File: src/rtl/instr_fetch_unit_pkg.sv
// Shared definitions for the instruction fetch unit and the decoder it feeds.
// Holds the FSM state encoding, reset/timeout defaults and the 4-bit opcode map.
package instr_fetch_unit_pkg;

    localparam logic [7:0] RESET_PC         = 8'h00;
    localparam logic [3:0] MAX_WAIT_DEFAULT = 4'd15;

    typedef enum logic [1:0] {
        IDLE  = 2'd0,
        FETCH = 2'd1,
        HOLD  = 2'd2,
        DRAIN = 2'd3
    } fetch_state_e;

    // Opcode lives in instruction[7:4]; register fields in [3:2] and [1:0].
    typedef enum logic [3:0] {
        OP_MOVE = 4'h0,
        OP_ADD  = 4'h1,
        OP_SUB  = 4'h2,
        OP_AND  = 4'h3,
        OP_OR   = 4'h4,
        OP_XOR  = 4'h5,
        OP_NOT  = 4'h6,
        OP_SHL  = 4'h7,
        OP_SHR  = 4'h8,
        OP_LD   = 4'h9,
        OP_ST   = 4'hA,
        OP_J    = 4'hB,
        OP_JAL  = 4'hC,
        OP_BEQ  = 4'hD,
        OP_BNE  = 4'hE,
        OP_LI   = 4'hF
    } opcode_e;

    function automatic opcode_e opcode_of(input logic [7:0] instr);
        return opcode_e'(instr[7:4]);
    endfunction

    // Opcodes that can produce a redirect back into the fetch unit.
    function automatic logic is_flow_change(input opcode_e op);
        return (op == OP_J) || (op == OP_JAL) || (op == OP_BEQ) || (op == OP_BNE);
    endfunction

endpackage

File: src/rtl/instr_fetch_unit_if.sv
// Instruction-memory read channel and decoder handoff channel of the fetch unit.
// master = fetch unit side, slave = memory + decoder side.
interface instr_fetch_unit_if;

    logic       imem_req;
    logic [7:0] imem_addr;
    logic       imem_ack;
    logic [7:0] imem_rdata;

    logic       instr_valid;
    logic       instr_ready;
    logic [7:0] instruction;
    logic [7:0] instr_pc;

    modport master (
        output imem_req,
        output imem_addr,
        input  imem_ack,
        input  imem_rdata,
        output instr_valid,
        input  instr_ready,
        output instruction,
        output instr_pc
    );

    modport slave (
        input  imem_req,
        input  imem_addr,
        output imem_ack,
        output imem_rdata,
        input  instr_valid,
        output instr_ready,
        input  instruction,
        input  instr_pc
    );

endinterface

File: src/rtl/instr_fetch_unit_watchdog.sv
// Counts memory-wait cycles without an ack; flags expiry on the cycle that
// would bring the count up to MAX_WAIT.
module fetch_watchdog #(
    parameter logic [3:0] MAX_WAIT = 4'd15
) (
    input  logic clk,
    input  logic rst,
    input  logic count,
    input  logic clear,
    output logic expired
);

    localparam logic [3:0] TERM_CNT = MAX_WAIT - 4'd1;

    logic [3:0] wait_cnt;

    // Saturates so a redirect that defers expiry still re-fires next cycle.
    always_ff @(posedge clk) begin
        if (rst) begin
            wait_cnt <= 4'd0;
        end else if (clear) begin
            wait_cnt <= 4'd0;
        end else if (count && (wait_cnt != 4'hF)) begin
            wait_cnt <= wait_cnt + 4'd1;
        end
    end

    assign expired = count && (wait_cnt >= TERM_CNT);

endmodule

File: src/rtl/instr_fetch_unit.sv
// Single-outstanding-request instruction fetcher with redirect, decoder
// backpressure and a sticky memory-timeout fault.
//
// state | meaning
// IDLE  | no request; waits for run (blocked once fault is set)
// FETCH | request outstanding at imem_addr
// HOLD  | instruction offered to decoder, waiting for instr_ready
// DRAIN | request outstanding whose data will be discarded after a redirect
module instr_fetch_unit #(
    parameter logic [7:0] RESET_PC = instr_fetch_unit_pkg::RESET_PC,
    parameter logic [3:0] MAX_WAIT = instr_fetch_unit_pkg::MAX_WAIT_DEFAULT
) (
    input  logic                      clk,
    input  logic                      rst,
    input  logic                      run,
    input  logic                      redirect_valid,
    input  logic [7:0]                redirect_pc,
    output logic                      fault,
    instr_fetch_unit_if.master        bus
);

    import instr_fetch_unit_pkg::*;

    fetch_state_e state_q, state_d;
    logic [7:0]   pc_q, pc_d;
    logic [7:0]   addr_q;
    logic [7:0]   instr_q;
    logic [7:0]   instr_pc_q;
    logic         fault_q;

    logic addr_load;
    logic capture;
    logic fault_set;
    logic mem_busy;
    logic wd_count;
    logic wd_clear;
    logic wd_expired;

    assign mem_busy = (state_q == FETCH) || (state_q == DRAIN);
    assign wd_count = mem_busy && !bus.imem_ack;
    assign wd_clear = !mem_busy || bus.imem_ack;

    fetch_watchdog #(
        .MAX_WAIT (MAX_WAIT)
    ) u_watchdog (
        .clk     (clk),
        .rst     (rst),
        .count   (wd_count),
        .clear   (wd_clear),
        .expired (wd_expired)
    );

    // Whenever FETCH is (re)entered, the new request address is pc_d.
    always_comb begin
        state_d   = state_q;
        pc_d      = pc_q;
        addr_load = 1'b0;
        capture   = 1'b0;
        fault_set = 1'b0;

        case (state_q)
            IDLE: begin
                if (redirect_valid) begin
                    pc_d = redirect_pc;
                end else if (run && !fault_q) begin
                    state_d   = FETCH;
                    addr_load = 1'b1;
                end
            end

            FETCH: begin
                if (redirect_valid) begin
                    pc_d = redirect_pc;
                    if (bus.imem_ack) begin
                        state_d   = FETCH;
                        addr_load = 1'b1;
                    end else begin
                        state_d = DRAIN;
                    end
                end else if (bus.imem_ack) begin
                    capture = 1'b1;
                    pc_d    = pc_q + 8'd1;
                    state_d = HOLD;
                end else if (wd_expired) begin
                    fault_set = 1'b1;
                    state_d   = IDLE;
                end
            end

            HOLD: begin
                if (redirect_valid || bus.instr_ready) begin
                    if (redirect_valid) begin
                        pc_d = redirect_pc;
                    end
                    if (run) begin
                        state_d   = FETCH;
                        addr_load = 1'b1;
                    end else begin
                        state_d = IDLE;
                    end
                end
            end

            DRAIN: begin
                if (redirect_valid) begin
                    pc_d = redirect_pc;
                end
                if (bus.imem_ack) begin
                    state_d   = FETCH;
                    addr_load = 1'b1;
                end else if (!redirect_valid && wd_expired) begin
                    fault_set = 1'b1;
                    state_d   = IDLE;
                end
            end

            default: begin
                state_d = IDLE;
            end
        endcase
    end

    always_ff @(posedge clk) begin
        if (rst) begin
            state_q    <= IDLE;
            pc_q       <= RESET_PC;
            addr_q     <= RESET_PC;
            instr_q    <= 8'h00;
            instr_pc_q <= 8'h00;
            fault_q    <= 1'b0;
        end else begin
            state_q <= state_d;
            pc_q    <= pc_d;
            if (addr_load) begin
                addr_q <= pc_d;
            end
            if (capture) begin
                instr_q    <= bus.imem_rdata;
                instr_pc_q <= pc_q;
            end
            if (fault_set) begin
                fault_q <= 1'b1;
            end
        end
    end

    assign bus.imem_req    = mem_busy;
    assign bus.imem_addr   = addr_q;
    assign bus.instr_valid = (state_q == HOLD);
    assign bus.instruction = instr_q;
    assign bus.instr_pc    = instr_pc_q;
    assign fault           = fault_q;

endmodule

File: src/flat_wrapper.sv
// flat-port wrapper written by rule: the top's interface ports become plain ports
module instr_fetch_unit_flat import instr_fetch_unit_pkg::*;
#(
    parameter logic [7:0] RESET_PC = instr_fetch_unit_pkg::RESET_PC,
    parameter logic [3:0] MAX_WAIT = instr_fetch_unit_pkg::MAX_WAIT_DEFAULT
)
  (clk, rst, run, redirect_valid, redirect_pc, fault, bus_imem_req, bus_imem_addr, bus_imem_ack, bus_imem_rdata, bus_instr_valid, bus_instr_ready, bus_instruction, bus_instr_pc);
  instr_fetch_unit_if bus_i ();
  input  logic clk;
  input  logic rst;
  input  logic run;
  input  logic redirect_valid;
  input  logic [7:0] redirect_pc;
  output logic fault;
  output wire logic [$bits(bus_i.imem_req)-1:0] bus_imem_req;
  output wire logic [$bits(bus_i.imem_addr)-1:0] bus_imem_addr;
  input wire logic [$bits(bus_i.imem_ack)-1:0] bus_imem_ack;
  input wire logic [$bits(bus_i.imem_rdata)-1:0] bus_imem_rdata;
  output wire logic [$bits(bus_i.instr_valid)-1:0] bus_instr_valid;
  input wire logic [$bits(bus_i.instr_ready)-1:0] bus_instr_ready;
  output wire logic [$bits(bus_i.instruction)-1:0] bus_instruction;
  output wire logic [$bits(bus_i.instr_pc)-1:0] bus_instr_pc;
  assign bus_imem_req = bus_i.imem_req;
  assign bus_imem_addr = bus_i.imem_addr;
  assign bus_i.imem_ack = bus_imem_ack;
  assign bus_i.imem_rdata = bus_imem_rdata;
  assign bus_instr_valid = bus_i.instr_valid;
  assign bus_i.instr_ready = bus_instr_ready;
  assign bus_instruction = bus_i.instruction;
  assign bus_instr_pc = bus_i.instr_pc;
  instr_fetch_unit #(.RESET_PC(RESET_PC), .MAX_WAIT(MAX_WAIT)) u_core (.clk(clk), .rst(rst), .run(run), .redirect_valid(redirect_valid), .redirect_pc(redirect_pc), .fault(fault), .bus(bus_i));
endmodule
File: config.mk
export PLATFORM = asap7
export DESIGN_NAME = instr_fetch_unit_flat
export DESIGN_NICKNAME = d
export VERILOG_FILES = /design/src/rtl/instr_fetch_unit_pkg.sv /design/src/rtl/instr_fetch_unit_if.sv /design/src/rtl/instr_fetch_unit_watchdog.sv /design/src/rtl/instr_fetch_unit.sv /design/src/flat_wrapper.sv
export SDC_FILE = /design/constraint.sdc
export NUM_CORES = 1
export LEC_CHECK = 0
export BUFFER_PORTS_ARGS = -buffer_cell BUFx4_ASAP7_75t_R
export CAP_MARGIN = 20
export CORE_ASPECT_RATIO = 0.7
export CORE_MARGIN = 1
export CORE_UTILIZATION = 45
export CORNER = WC
export DETAILED_ROUTE_END_ITERATION = 8
export PLACE_DENSITY_LB_ADDON = 0.08
export SYNTH_ARGS = -nofsm -noshare
export SYNTH_HDL_FRONTEND = slang
export SYNTH_SLANG_ARGS = --single-unit
File: constraint.sdc
# times in ps, capacitances in fF
create_clock -name clk -period 750 [get_ports clk]
set_input_delay 75 -clock clk [delete_from_list [all_inputs] [get_ports clk]]
set_output_delay 75 -clock clk [all_outputs]
set_load 10 [all_outputs]
==> summary by stage, run 1 <==
Clock network
The library cell used as clock root buffer is BUFx2_ASAP7_75t_R. In this run the post-CTS setup repair buffer count came out at 0. Clock tree synthesis inserted a total of 5 buffers. The maximum number of buffers from clock root to sink is 2. CTS saw 39 sinks.

The number of instances resized during post-cts repair is 0. The clock slew at the register clock pins of the worst setup and hold paths is 64 ps. The level count of the clock H-tree is 2. The source-to-sink clock delay at the later pin of the worst-skew pair is 82 ps. For this design, the CTS-stage hold fixing added 0 buffers.

TritonCTS built the clock tree.

Timing
Setup repair after global routing left no endpoint under its margin. Headroom to the max-slew limit came out at between 30% and 40%. Dividing the final minimum period by the clock period gives around two thirds. The worst clock skew on the final layout is ~9.9 ps. The number of slew-limit violations in the final report is 0. The final count of hold timing violations is 0. The pin slew with the least headroom to its limit is ~210 ps. The final period demand of the worst path is roughly 500 ps. Setup violations remaining at the end of the flow were counted as 0. Setup total negative slack on the finished layout was measured at 0 ps.

Based on the critical path, the design can be clocked at up to roughly 2000 MHz. The final worst setup slack is between 200 and 300 ps.

GRT
The all-layer global routing usage is around 6.5%. The number of global-route vias before repair is 1885. The maximum number of pins on one net before global-route repair is 21. The first global-routing pass estimated 848 um of wire. For this run the aggregate overflow at the end of global routing stands at 0.

Routing
The detailed router finished its first iteration with 47 violations. The remaining antenna violation count after routing is 0. Dividing the detail-routed wire length by the instance count gives approximately 1.7 um. The via count is about 2000. For this run, design rule violations remaining after detail routing come to 0.

After detailed routing, the total wire length is ~530 um. The first detailed-routing pass ran for 3 iterations. The post-detailed-route via-to-cell ratio is ~6.5.

Job
The number of maximum-capacitance constraint violations is 0.

Floorplan
The placeable core region is about 66 um2. The floorplan has 25 rows. Measured along the y axis, the die boundary spans around 8.8 um. From left edge to right edge, the die measures 11.8 um. For this configuration, the core starts out at a cell density of a little under half.

The I/O pin count is 49. The floorplan step defined a die boundary enclosing just over 100 um2.

Logic synthesis
Of the post-synthesis cell area, the dominant cell type holds between 30% and 40%. Counting every net in the synthesized netlist gives about 270. Sorting the synthesized cells by area gives the leading types as DFFHQNx1_ASAP7_75t_R (38%), OA211x2_ASAP7_75t_R (7.4%), BUFx2_ASAP7_75t_R (5.8%), INVx1_ASAP7_75t_R (5.4%), NAND2x1_ASAP7_75t_R (5.2%). The fraction of synthesis flops using an asynchronous set or reset pin is 0%. Among all flip-flop cells after synthesis, the most frequent one is DFFHQNx1_ASAP7_75t_R.

The mean instance size in the synthesized netlist is roughly 0.12 um2. The mapped netlist covers 30.0 um2. The flop and latch count out of synthesis is 39. The sequential area share after synthesis is 37.8%. The synthesized instance count is between 200 and 250. The number of distinct library cells after synthesis is 36. Of all cell types, the one taking the most synthesized area is DFFHQNx1_ASAP7_75t_R. The number of synthesis warnings is 1.

Critical path
The number of cells on the worst reg-to-reg path is 5. The largest single stage delay on the critical path is between 100 and 150 ps. The data arrival time of the worst path is between 500 and 600 ps. The combined buffer and inverter count along the critical path is 1. STA classifies the critical path endpoint as a flip-flop.

In this run the worst setup path begins at u_core.state_q[1]. The category of the worst setup path launch point is a flip-flop. Traced cell by cell, the critical path runs through INVx1 > OR4x1 > OR3x1 > AO32x1 > OAI22x1. The worst register-to-register path begins at u_core.state_q[1].

The kind of cell with the highest combined delay on the critical path is simple AND/OR/NAND/NOR gates. In this run the worst path has a maximum fanout of 18. The data required time at the worst endpoint is 811 ps. In this run the number of cells on the critical path is 5.

The critical path's slowest cell is DFFHQNx1_ASAP7_75t_R. The startpoint-to-endpoint class of the critical path is reg -> reg.

Layout
The layout has about 360 filler cells. The count of antenna diodes in the layout is 0. Summing all multi-input logic gate instances after layout gives between 10 and 15 um2. Compared with the post-synthesis result, the final layout area differs by 14.5%. The final design utilization is 52.4%. The flip-flop and latch area is around 11 um2. The fraction of final layout cells with drive strength greater than 1 is between 40% and 50%.

In the layout the commonest cells are BUFx4_ASAP7_75t_R (48), DFFHQNx1_ASAP7_75t_R (39), INVx1_ASAP7_75t_R (37). The final layout contains between 200 and 300 nets. The most common cell after layout, fill and taps aside is BUFx4_ASAP7_75t_R.

Place
OpenSTA, run right after detailed placement, puts the worst setup slack at 257 ps. The congestion estimate from routability-driven global placement came to about 0.54. The total half-perimeter wirelength after legalization and detailed placement is between 300 and 400 um. The count of buffers from port buffering is between 40 and 50.

Hold path
The worst hold path passes through 2 cells. In this run the worst hold path is classified as in -> reg. The startpoint of the tightest hold check path is rst.

Power and ir drop
The worst ir drop on vdd is between 0.001 and 0.0015 V. The analysis attributes to cell leakage a power of 476 nW. In this run the power density over the cells is roughly 3700 nW/um2.

Status
The flow ran to the end, and the final reports show no timing, DRC or antenna violations.
## registers in the layout (all words and copies together), names as in the netlist
register / flops
u_core.fault: 1
u_core.bus.instr_pc: 8
u_core.bus.imem_addr: 8
u_core.bus.instruction: 8
u_core.pc_q: 8
u_core.state_q: 2
u_core.u_watchdog.wait_cnt: 4
## power by group
group	switching [W]	total (W)	internal, W
Sequential	0.00000270	0.0000560	0.0000532
Clock	0.0000166	0.0000378	0.0000212
Combinational	0.0000195	0.0000335	0.0000136
Total	0.0000388	0.000127	0.0000880
## metal layers
layer  wire length [um]  vias to the layer above  GRT usage (%)
M6                    0                        0              0
M1                    -                      827              -
M3                  229                       99           11.3
M2                  234                     1086           15.1
M4                   42                       35           2.73
M7                    0                        -              0
M5                   26                        0           2.50
## per-stage QoR
step | cells | power, W | hold slack (ps) | area, um2
global placement | 307 | 0.0000919 | 90.5 | 33.3
detailed placement | 307 | 0.0000918 | 89.3 | 33.3
finish | 315 | 0.000127 | 25.1 | 34.4
floorplan | 243 | 0.0000864 | 84.2 | 30.0
global route | 315 | 0.000131 | 24.3 | 34.4
CTS | 315 | 0.000128 | 25.7 | 34.4
## synth_stat cells, types with 2 or more instances
| cell type | count |
|---|---|
| DFFHQNx1_ASAP7_75t_R | 39 |
| INVx1_ASAP7_75t_R | 37 |
| BUFx2_ASAP7_75t_R | 24 |
| OA211x2_ASAP7_75t_R | 19 |
| NAND2x1_ASAP7_75t_R | 18 |
| NOR2x1_ASAP7_75t_R | 11 |
| OA21x2_ASAP7_75t_R | 11 |
| AND3x1_ASAP7_75t_R | 10 |
| AO21x1_ASAP7_75t_R | 8 |
| OR2x4_ASAP7_75t_R | 7 |
| AOI21x1_ASAP7_75t_R | 5 |
| BUFx3_ASAP7_75t_R | 5 |
| OR3x1_ASAP7_75t_R | 5 |
| AND2x2_ASAP7_75t_R | 4 |
| AO221x1_ASAP7_75t_R | 4 |
| AO32x1_ASAP7_75t_R | 4 |
| BUFx6f_ASAP7_75t_R | 4 |
| OAI21x1_ASAP7_75t_R | 4 |
| OR2x2_ASAP7_75t_R | 3 |
| AND4x1_ASAP7_75t_R | 2 |
| NOR3x1_ASAP7_75t_R | 2 |
| OAI22x1_ASAP7_75t_R | 2 |
| OR4x1_ASAP7_75t_R | 2 |
## logic make-up after synthesis
group	after synthesis	share of synthesized area (%)
DFF	39	37.8
buffers and inverters	74	16.3
xor gates and xnor gates	2	1.07
and+or+nand+nor	69	22.2
AOI/OAI and AO/OA	59	22.6
## final cells by class
| cell class | instances | area share [%] |
|---|---|---|
| inverter | 39 | 5.08 |
| tap | 50 | 4.24 |
| clock buffer | 8 | 3.14 |
| timing repair buffer | 49 | 14.4 |
| multi-input combinational | 130 | 40.0 |
| sequential | 39 | 33.1 |
## worst reg2reg max path, stage delays in order, from the launching register on
cell                  delay (ps)
DFFHQNx1_ASAP7_75t_R         139
INVx1_ASAP7_75t_R             58
OR4x1_ASAP7_75t_R            129
OR3x1_ASAP7_75t_R             73
AO32x1_ASAP7_75t_R            57
OAI22x1_ASAP7_75t_R           24
## path summary, 6_finish.rpt
| check | slack, ps | to |
|---|---|---|
| worst max-delay path | 251 | u_core.bus.imem_addr[2] |
| worst min-delay path | 25 | u_core.pc_q[2] |
| worst max register to register | 251 | u_core.bus.imem_addr[2] |
| worst min register to register | 89 | u_core.fault |
No activity file was read; power rests on OpenSTA's default activity.
==> run 2, diff against run 1 <==
--- a/config.mk
+++ b/config.mk
@@ -5,6 +5,7 @@
 export SDC_FILE = /design/constraint.sdc
 export NUM_CORES = 1
 export LEC_CHECK = 0
+export ABC_AREA = 1
 export BUFFER_PORTS_ARGS = -buffer_cell BUFx4_ASAP7_75t_R
 export CAP_MARGIN = 20
 export CORE_ASPECT_RATIO = 0.7
==> constraint.sdc (replaced) <==
# times in ps, capacitances in fF
create_clock -name clk -period 510 [get_ports clk]
set_input_delay 51 -clock clk [delete_from_list [all_inputs] [get_ports clk]]
set_output_delay 51 -clock clk [all_outputs]
set_load 10 [all_outputs]
==> run 2 against run 1 <==
Against the previous run: first-iteration DRC count shrank 51%; combinational power grew 110%; largest power group unchanged; clock-buffer cell count is the same; critical endpoint unchanged.
==> summary by stage, run 2 <==
Logic synthesis
The synthesized instance count is 258 (+6.2%). By count the netlist is led by INVx1_ASAP7_75t_R (42), DFFHQNx1_ASAP7_75t_R (39), OA21x2_ASAP7_75t_R (32), NAND2x1_ASAP7_75t_R (28), NOR2x1_ASAP7_75t_R (26). The fraction of synthesis flops using an asynchronous set or reset pin was 0% (unchanged). INVx1_ASAP7_75t_R is the most common cell in the netlist. The synthesized net count is 280 (+5.7%).

The sequential area share after synthesis is 36.3% (-1.5 points). The share of the synthesized area in the top cell type is 36.3% (-1.5 points). The number of synthesis warnings is 1 (unchanged).

The area of the mapped netlist is 31.3 um2 (+4.2%). DFFHQNx1_ASAP7_75t_R takes more of the synthesized area than any other cell. The number of distinct library cells after synthesis is 25 (-31%).

The dominant synthesized flop cell is DFFHQNx1_ASAP7_75t_R. The flop and latch count out of synthesis is 39 (unchanged). Ranked by total cell area, the synthesized netlist is headed by DFFHQNx1_ASAP7_75t_R (36%), OA21x2_ASAP7_75t_R (10%), NAND2x1_ASAP7_75t_R (7.8%), NOR2x1_ASAP7_75t_R (7.3%), AOI21x1_ASAP7_75t_R (6.7%). The mean instance size in the synthesized netlist was 0.121 um2 (-1.9%).

Critical path
The data required time at the worst endpoint is 567 ps (-244 ps). The worst setup slack for register-to-register paths came to 52 ps (-199 ps). The type of destination of the critical path is a flip-flop. The data arrival time of the worst path is 515 ps (-45 ps). The beginning of the worst register-to-register path is u_core.state_q[0]. The largest driver fanout on the critical path is 18 (unchanged). The endpoint identified for the worst register-to-register timing path is u_core.bus.imem_addr[2]. The startpoint-to-endpoint class of the critical path is reg -> reg. The number of cells on the worst reg-to-reg path is 8 (+3). The category of the worst setup path launch point is a flip-flop.

Timing
The final worst setup slack is 52.1 ps (-199 ps). The timing-limited maximum frequency is 2180 MHz (+8.9%). The final total negative setup slack is 0 ps (unchanged). The final period demand of the worst path is 458 ps (-40.8 ps). Setup repair after global routing left no endpoint under its margin. The final count of hold timing violations was 0 (unchanged). The number of slew-limit violations in the final report is 0 (unchanged). The headroom to the max-slew limit is 53.3% (+17 points). The worst clock skew on the final layout is 7.60 ps (-2.32 ps). The pin slew with the least headroom to its limit is 150 ps (-55.8 ps). The post-route clock period utilization came to 89.8% (+23 points). The worst hold-check slack is 21.9 ps (-3.16 ps). The total setup violations reported at the end of the flow is 0 (unchanged).

GRT
The global-route wire length before repair is 906 um (+6.8%). The number of global-route vias before repair is 1995 (+5.8%). The total global routing overflow was 0 (unchanged). The all-layer global routing usage is 6.79% (+0.34 points). The maximum number of pins on one net before global-route repair is 27 (+29%).

Floorplan
The starting utilization of the core area is 46.7% (+0.87 points). The placeable core region was 67.1 um2 (+2.2%). The area of the die is 107 um2 (+3.3%).

The horizontal extent of the die is 12.0 um (+1.7%). The total number of placement rows came to 25 (unchanged). The height of the die came to 8.98 um (+1.6%). The I/O pin count is 49 (unchanged).

Power and ir drop
The overall power of the completed layout is 0.000192 W (+51%). The standby leakage power was 500 nW (+5.1%). The total power per unit cell area came to 5120 nW/um2 (+38%).

The worst ir drop on vdd came to 0.00139 V (-0.48%).

Place
The routability congestion estimate from global placement is 0.515 (-4.4%). The count of buffers from port buffering is 48 (unchanged). The worst-case setup slack after placement was 59.2 ps (-198 ps).

The total half-perimeter wirelength after legalization and detailed placement was 440 um (+11%).

Clock network
The number of clock buffers inserted by TritonCTS came to 5 (unchanged). The source-to-sink clock delay at the later pin of the worst-skew pair is 78 ps (-4 ps). TritonCTS built the clock tree. The number of clock sinks was 39 (unchanged). The level count of the clock H-tree is 2 (unchanged). The clock slew at the register clock pins of the worst setup and hold paths is 54 ps (-10 ps). The maximum number of buffers from clock root to sink is 2 (unchanged).

The number of instances resized during post-cts repair came to 0 (unchanged). The cell sitting at the root of the clock tree is a BUFx2_ASAP7_75t_R.

Layout
The fraction of final layout cells with drive strength greater than 1 came to 39.2% (-1.9 points). The library cell used most frequently in the layout, excluding fill and tap cells, is BUFx4_ASAP7_75t_R. The library cells used most frequently in the layout, excluding fill and tap cells, are BUFx4_ASAP7_75t_R (48), INVx1_ASAP7_75t_R (42), DFFHQNx1_ASAP7_75t_R (39).

The count of antenna diodes in the layout is 0 (unchanged). The layout-stage area growth over the synthesis result is 19.7%. The net count of the finished layout was 327 (+14%). The fill cell instance count of the final layout came to 364 (+0.55%).

Job
The number of maximum-capacitance constraint violations is 0 (unchanged).

Routing
The post-detailed-route via-to-cell ratio is 5.97 (-8.2%). The remaining antenna violation count after routing is 0 (unchanged). The via count is 2124 (+3.8%). The iteration count of the initial detailed-routing pass is 2 (-1).

The routed length per placed instance is 1.58 um (-6.2%). The post-route DRC violation count was 0 (unchanged). The total routed wirelength came to 564 um (+6.0%). The initial DRC count is 23 (-51%).

Hold path
The worst hold path begins at rst. The path category of the worst min-delay check is in -> reg. The cell depth of the worst hold path is 3 (+1).

The hold-critical path endpoint is u_core.bus.imem_addr[2].

Status
The flow ran to the end, and the final reports show no timing, DRC or antenna violations.
==> run 2: changes by cell type after synthesis, sizes merged, moves of 9 or more <==
cell   previous run  this run
AND2              5        15
AOI21             5        18
BUF              35        11
NAND2            18        30
NOR2             11        33
OA21             11        32
OA211            19         1
OR2              10         1
==> run 2: repair_timing <==
action,4_1_cts,5_1_grt
endpoints found under the hold margin,5,0
setup buffers,0,0
hold buffers,1,0
==> run 2: worst max-delay path by stage <==
| stage | from | end | slack [ps] | depth (start not counted) |
|---|---|---|---|---|
| floorplan | u_core.state_q[0] | u_core.bus.imem_addr[0] | 94 | 8 |
| global placement | u_core.state_q[0] | u_core.bus.imem_addr[2] | 60 | 8 |
| detailed placement | u_core.state_q[0] | u_core.bus.imem_addr[5] | 59 | 8 |
| CTS | u_core.state_q[0] | u_core.bus.imem_addr[2] | 49 | 8 |
| global route | u_core.state_q[0] | u_core.bus.imem_addr[2] | 30 | 8 |
| finish | u_core.state_q[0] | u_core.bus.imem_addr[2] | 52 | 8 |
==> run 2: stage by stage <==
stage	utilization (%)	instance area, um2	std cells
floorplan	-	31.3	258
global placement	54.8	36.7	347
detailed placement	54.8	36.7	347
CTS	55.9	37.5	356
global route	55.9	37.5	356
finish	55.9	37.5	356
==> run 2: cells by family (layout without fill, tap and decap cells) <==
kind of cell,Yosys count,after routing,share of synthesized area (%)
buffers and inverters,56,104,10.2
AO/OA/AOI/OAI,70,70,24.0
AND/OR/NAND/NOR,93,93,29.4
flip-flops,39,39,36.3
==> run 2: cell type report <==
cell class | count | area, um2 | share of cell area [%]
multi-input combinational | 163 | 16.7 | 44.6
sequential | 39 | 11.4 | 30.4
timing repair buffer | 51 | 5.13 | 13.7
inverter | 45 | 2.11 | 5.64
tap | 50 | 1.46 | 3.89
clock buffer | 8 | 0.671 | 1.79
==> run 2: worst max-delay path, cell delays in order (launching register included) <==
cell and delay [ps]:
DFFHQNx1_ASAP7_75t_R 148, INVx8_ASAP7_75t_R 29, NAND2x2_ASAP7_75t_R 39, NOR2x2_ASAP7_75t_R 40, NAND2x2_ASAP7_75t_R 63, NOR2x1_ASAP7_75t_R 36, AOI21x1_ASAP7_75t_R 36, NAND2x1_ASAP7_75t_R 21
AOI21x1_ASAP7_75t_R 21
==> run 2: where the power goes <==
group	switching (W)	total [W]	internal, W
clock network	0.0000221	0.0000370	0.0000148
registers	0.00000404	0.0000842	0.0000800
logic	0.0000449	0.0000705	0.0000252
total	0.0000711	0.000192	0.000120
==> run 2: per-layer routing <==
metal | up-vias | track usage [%] | wire length [um]
M1 | 900 | - | -
M2 | 1085 | 17.1 | 259
M3 | 114 | 10.7 | 219
M4 | 25 | 3.46 | 64
M5 | 0 | 2.22 | 20
M6 | 0 | 0 | 0
M7 | - | 0 | 0
==> run 3, diff against run 2 <==
--- a/config.mk
+++ b/config.mk
@@ -6,13 +6,13 @@
 export NUM_CORES = 1
 export LEC_CHECK = 0
 export ABC_AREA = 1
-export BUFFER_PORTS_ARGS = -buffer_cell BUFx4_ASAP7_75t_R
 export CAP_MARGIN = 20
 export CORE_ASPECT_RATIO = 0.7
 export CORE_MARGIN = 1
 export CORE_UTILIZATION = 45
 export CORNER = WC
 export DETAILED_ROUTE_END_ITERATION = 8
+export DONT_BUFFER_PORTS = 1
 export PLACE_DENSITY_LB_ADDON = 0.08
 export SYNTH_ARGS = -nofsm -noshare
 export SYNTH_HDL_FRONTEND = slang
==> run 3 against run 2 <==
Against the previous run: clock power grew 11%; clock skew grew 1.8 ps; first-iteration DRC count grew 43%; register-to-register slack gained 4 ps; critical path depth is the same; flip-flop and latch count is the same; global-route usage is essentially flat; maximum frequency grew 0.82%; utilization shrank 5.7 points; non-clock buffer count shrank 34; sequential share of layout area grew 3.4 points; critical path type unchanged.
==> summary by stage, run 3 (synthesis results as in run 2) <==
Power and ir drop
The net switching fraction of the power is 38.7% (+1.6 points). The net switching power figure was 0.0000719 W (+1.1%). The worst ir drop on vdd is 0.00164 V (+18%). The internal power of the cells is 0.000114 W (-5.4%).

The fraction of power consumed by combinational cells is 32.6% (-4.2 points). The sequential fraction of design power is 45.2% (+1.3 points). The total power per unit cell area is 5520 nW/um2 (+7.9%).

The clock network fraction of design power is 22.2% (+2.9 points). The overall power of the completed layout is 0.000186 W (-3.1%). The standby leakage power came to 385 nW (-23%).

GRT
The maximum number of pins on one net before global-route repair is 19 (-30%). The all-layer global routing usage is 6.79% (about the same). The number of global-route vias before repair was 1770 (-11%). The total global routing overflow is 0 (unchanged). The global-route wire length before repair is 892 um (-1.5%).

Critical path
The worst setup slack for register-to-register paths came to 56 ps (+4 ps). The setup path with the least slack is of type reg -> reg. The data required time at the worst endpoint is 569 ps (+2 ps). The data arrival time of the worst path came to 514 ps (about the same).

The largest driver fanout on the critical path is 8 (-10). STA classifies the critical path endpoint as a flip-flop. The worst setup path is launched from a flip-flop.

Timing
The final period demand of the worst path was 454 ps (-3.71 ps). The number of slew-limit violations in the final report is 0 (unchanged). The final worst setup slack came to 55.8 ps (+3.71 ps). The pin slew with the least headroom to its limit is 174 ps (+24.7 ps). Setup repair after global routing left no endpoint under its margin. The headroom to the max-slew limit is 45.5% (-7.7 points). The worst clock skew on the final layout is 9.42 ps (+1.83 ps). The timing-limited maximum frequency is 2200 MHz (+0.82%). The final total negative setup slack is 0 ps (unchanged). The final count of hold timing violations is 0 (unchanged). The total setup violations reported at the end of the flow is 0 (unchanged). The post-route clock period utilization is 89.1% (-0.73 points).

Place
The count of buffers from port buffering is 0 (-100%). The number of cells in the design after placement came to 302 (-13%). The worst-case setup slack after placement came to 63.5 ps (+4.33 ps). The routability congestion estimate from global placement is 0.557 (+8.1%).

The total half-perimeter wirelength after legalization and detailed placement is 437 um (-0.61%).

Layout
The count of antenna diodes in the layout was 0 (unchanged). The net count of the finished layout came to 293 (-10%). The library cell used most frequently in the layout, excluding fill and tap cells, is INVx1_ASAP7_75t_R.

The final design utilization is 50.2% (-5.7 points). In the layout the commonest cells are INVx1_ASAP7_75t_R (42), DFFHQNx1_ASAP7_75t_R (39), OA21x2_ASAP7_75t_R (32). The fraction of final layout cells with drive strength greater than 1 is 31.6% (-7.6 points). The fill cell instance count of the final layout is 383 (+5.2%).

Compared with the post-synthesis result, the final layout area differs by 7.50%. The final standard cell count with taps included and fillers excluded is 322 (-9.6%).

Floorplan
The horizontal extent of the die is 12.0 um (unchanged). The placeable core region came to 67.1 um2 (unchanged). The starting utilization of the core area is 46.7% (unchanged). The height of the die is 8.98 um (unchanged). The I/O pin count was 49 (unchanged). The area of the die was 107 um2 (unchanged). The total number of placement rows is 25 (unchanged).

Clock network
The maximum number of buffers from clock root to sink is 2 (unchanged). The clock slew at the register clock pins of the worst setup and hold paths is 60 ps (+6 ps). The source-to-sink clock delay at the later pin of the worst-skew pair was 81 ps (+3 ps). The CTS tree is built. The tree is rooted in a BUFx2_ASAP7_75t_R. The number of clock sinks was 39 (unchanged).

The number of clock buffers inserted by TritonCTS is 5 (unchanged). The level count of the clock H-tree is 2 (unchanged). The number of instances resized during post-cts repair was 0 (unchanged).

Routing
The post-route DRC violation count is 0 (unchanged). The remaining antenna violation count after routing was 0 (unchanged). The via count is 1997 (-6.0%). The total routed wirelength was 575 um (+2.0%).

The post-detailed-route via-to-cell ratio is 6.20 (+3.9%). The initial DRC count came to 33 (+43%). The routed length per placed instance is 1.79 um (+13%). The iteration count of the initial detailed-routing pass is 2 (unchanged).

Status
The flow ran to the end, and the final reports show no timing, DRC or antenna violations.

Hold path
The worst hold path belongs to the class in -> reg.

Job
The number of maximum-capacitance constraint violations is 0 (unchanged).
run 3: cell types whose count changed in the layout (fill, tap and decap cells not counted), sizes merged:
| cell | delta |
|---|---|
| BUF | -36 |
| INV | +2 |
run 3: repair_timing:
| action | in CTS | in global routing |
|---|---|---|
| hold buffers | 11 | 1 |
| hold endpoints to repair | 15 | 1 |
| setup buffers | 0 | 0 |
run 3: final timing paths:
check / startpoint / endpoint / cells after the start
min: bus_imem_ack / u_core.bus.instr_pc[0] / 3
max: u_core.state_q[0] / u_core.bus.imem_addr[5] / 8
max reg2reg: u_core.state_q[0] / u_core.bus.imem_addr[5] / 8
min reg2reg: u_core.pc_q[1] / u_core.bus.instr_pc[1] / 1
run 3: power by group through the flow:
stage               Sequential [W]  Clock [W]  Combinational [W]
floorplan                0.0000861          0          0.0000584
global placement         0.0000871          0          0.0000594
detailed placement       0.0000871          0          0.0000593
CTS                      0.0000840  0.0000418          0.0000610
global route             0.0000843  0.0000440          0.0000634
finish                   0.0000840  0.0000412          0.0000606
run 3: metrics by stage:
step | hold WS (ps) | area, um2
6_report | 6.12 | 33.7
2_1_floorplan | 88.1 | 31.3
5_1_grt | 1.47 | 33.7
3_3_place_gp | 43.4 | 32.0
3_5_place_dp | 43.8 | 32.0
4_1_cts | 2.73 | 33.6
run 3: critical path: stages (launching register included):
cell,delay [ps]
DFFHQNx1_ASAP7_75t_R,149
INVx8_ASAP7_75t_R,30
NAND2x2_ASAP7_75t_R,39
NOR2x2_ASAP7_75t_R,32
NAND2x1_ASAP7_75t_R,23
NAND2x1_ASAP7_75t_R,16
OAI21x1_ASAP7_75t_R,69
NOR2x1_ASAP7_75t_R,54
NOR2x2_ASAP7_75t_R,20
run 3: area by class of cell:
| type | count | area, um2 | area share [%] |
|---|---|---|---|
| Tap cell | 50 | 1.46 | 4.33 |
| Clock inverter | 2 | 0.175 | 0.520 |
| Clock buffer | 6 | 0.569 | 1.69 |
| Timing Repair Buffer | 17 | 1.24 | 3.68 |
| Multi-Input combinational cell | 163 | 16.7 | 49.7 |
| Inverter | 45 | 2.11 | 6.28 |
| Sequential cell | 39 | 11.4 | 33.8 |
run 3: layer usage:
metal	up-vias	GRT usage, %	routed length (um)
M1	832	-	-
M2	1036	17.6	268
M3	106	10.6	217
M4	23	3.73	70
M5	0	1.57	18
M6	0	0	0
M7	-	0	0
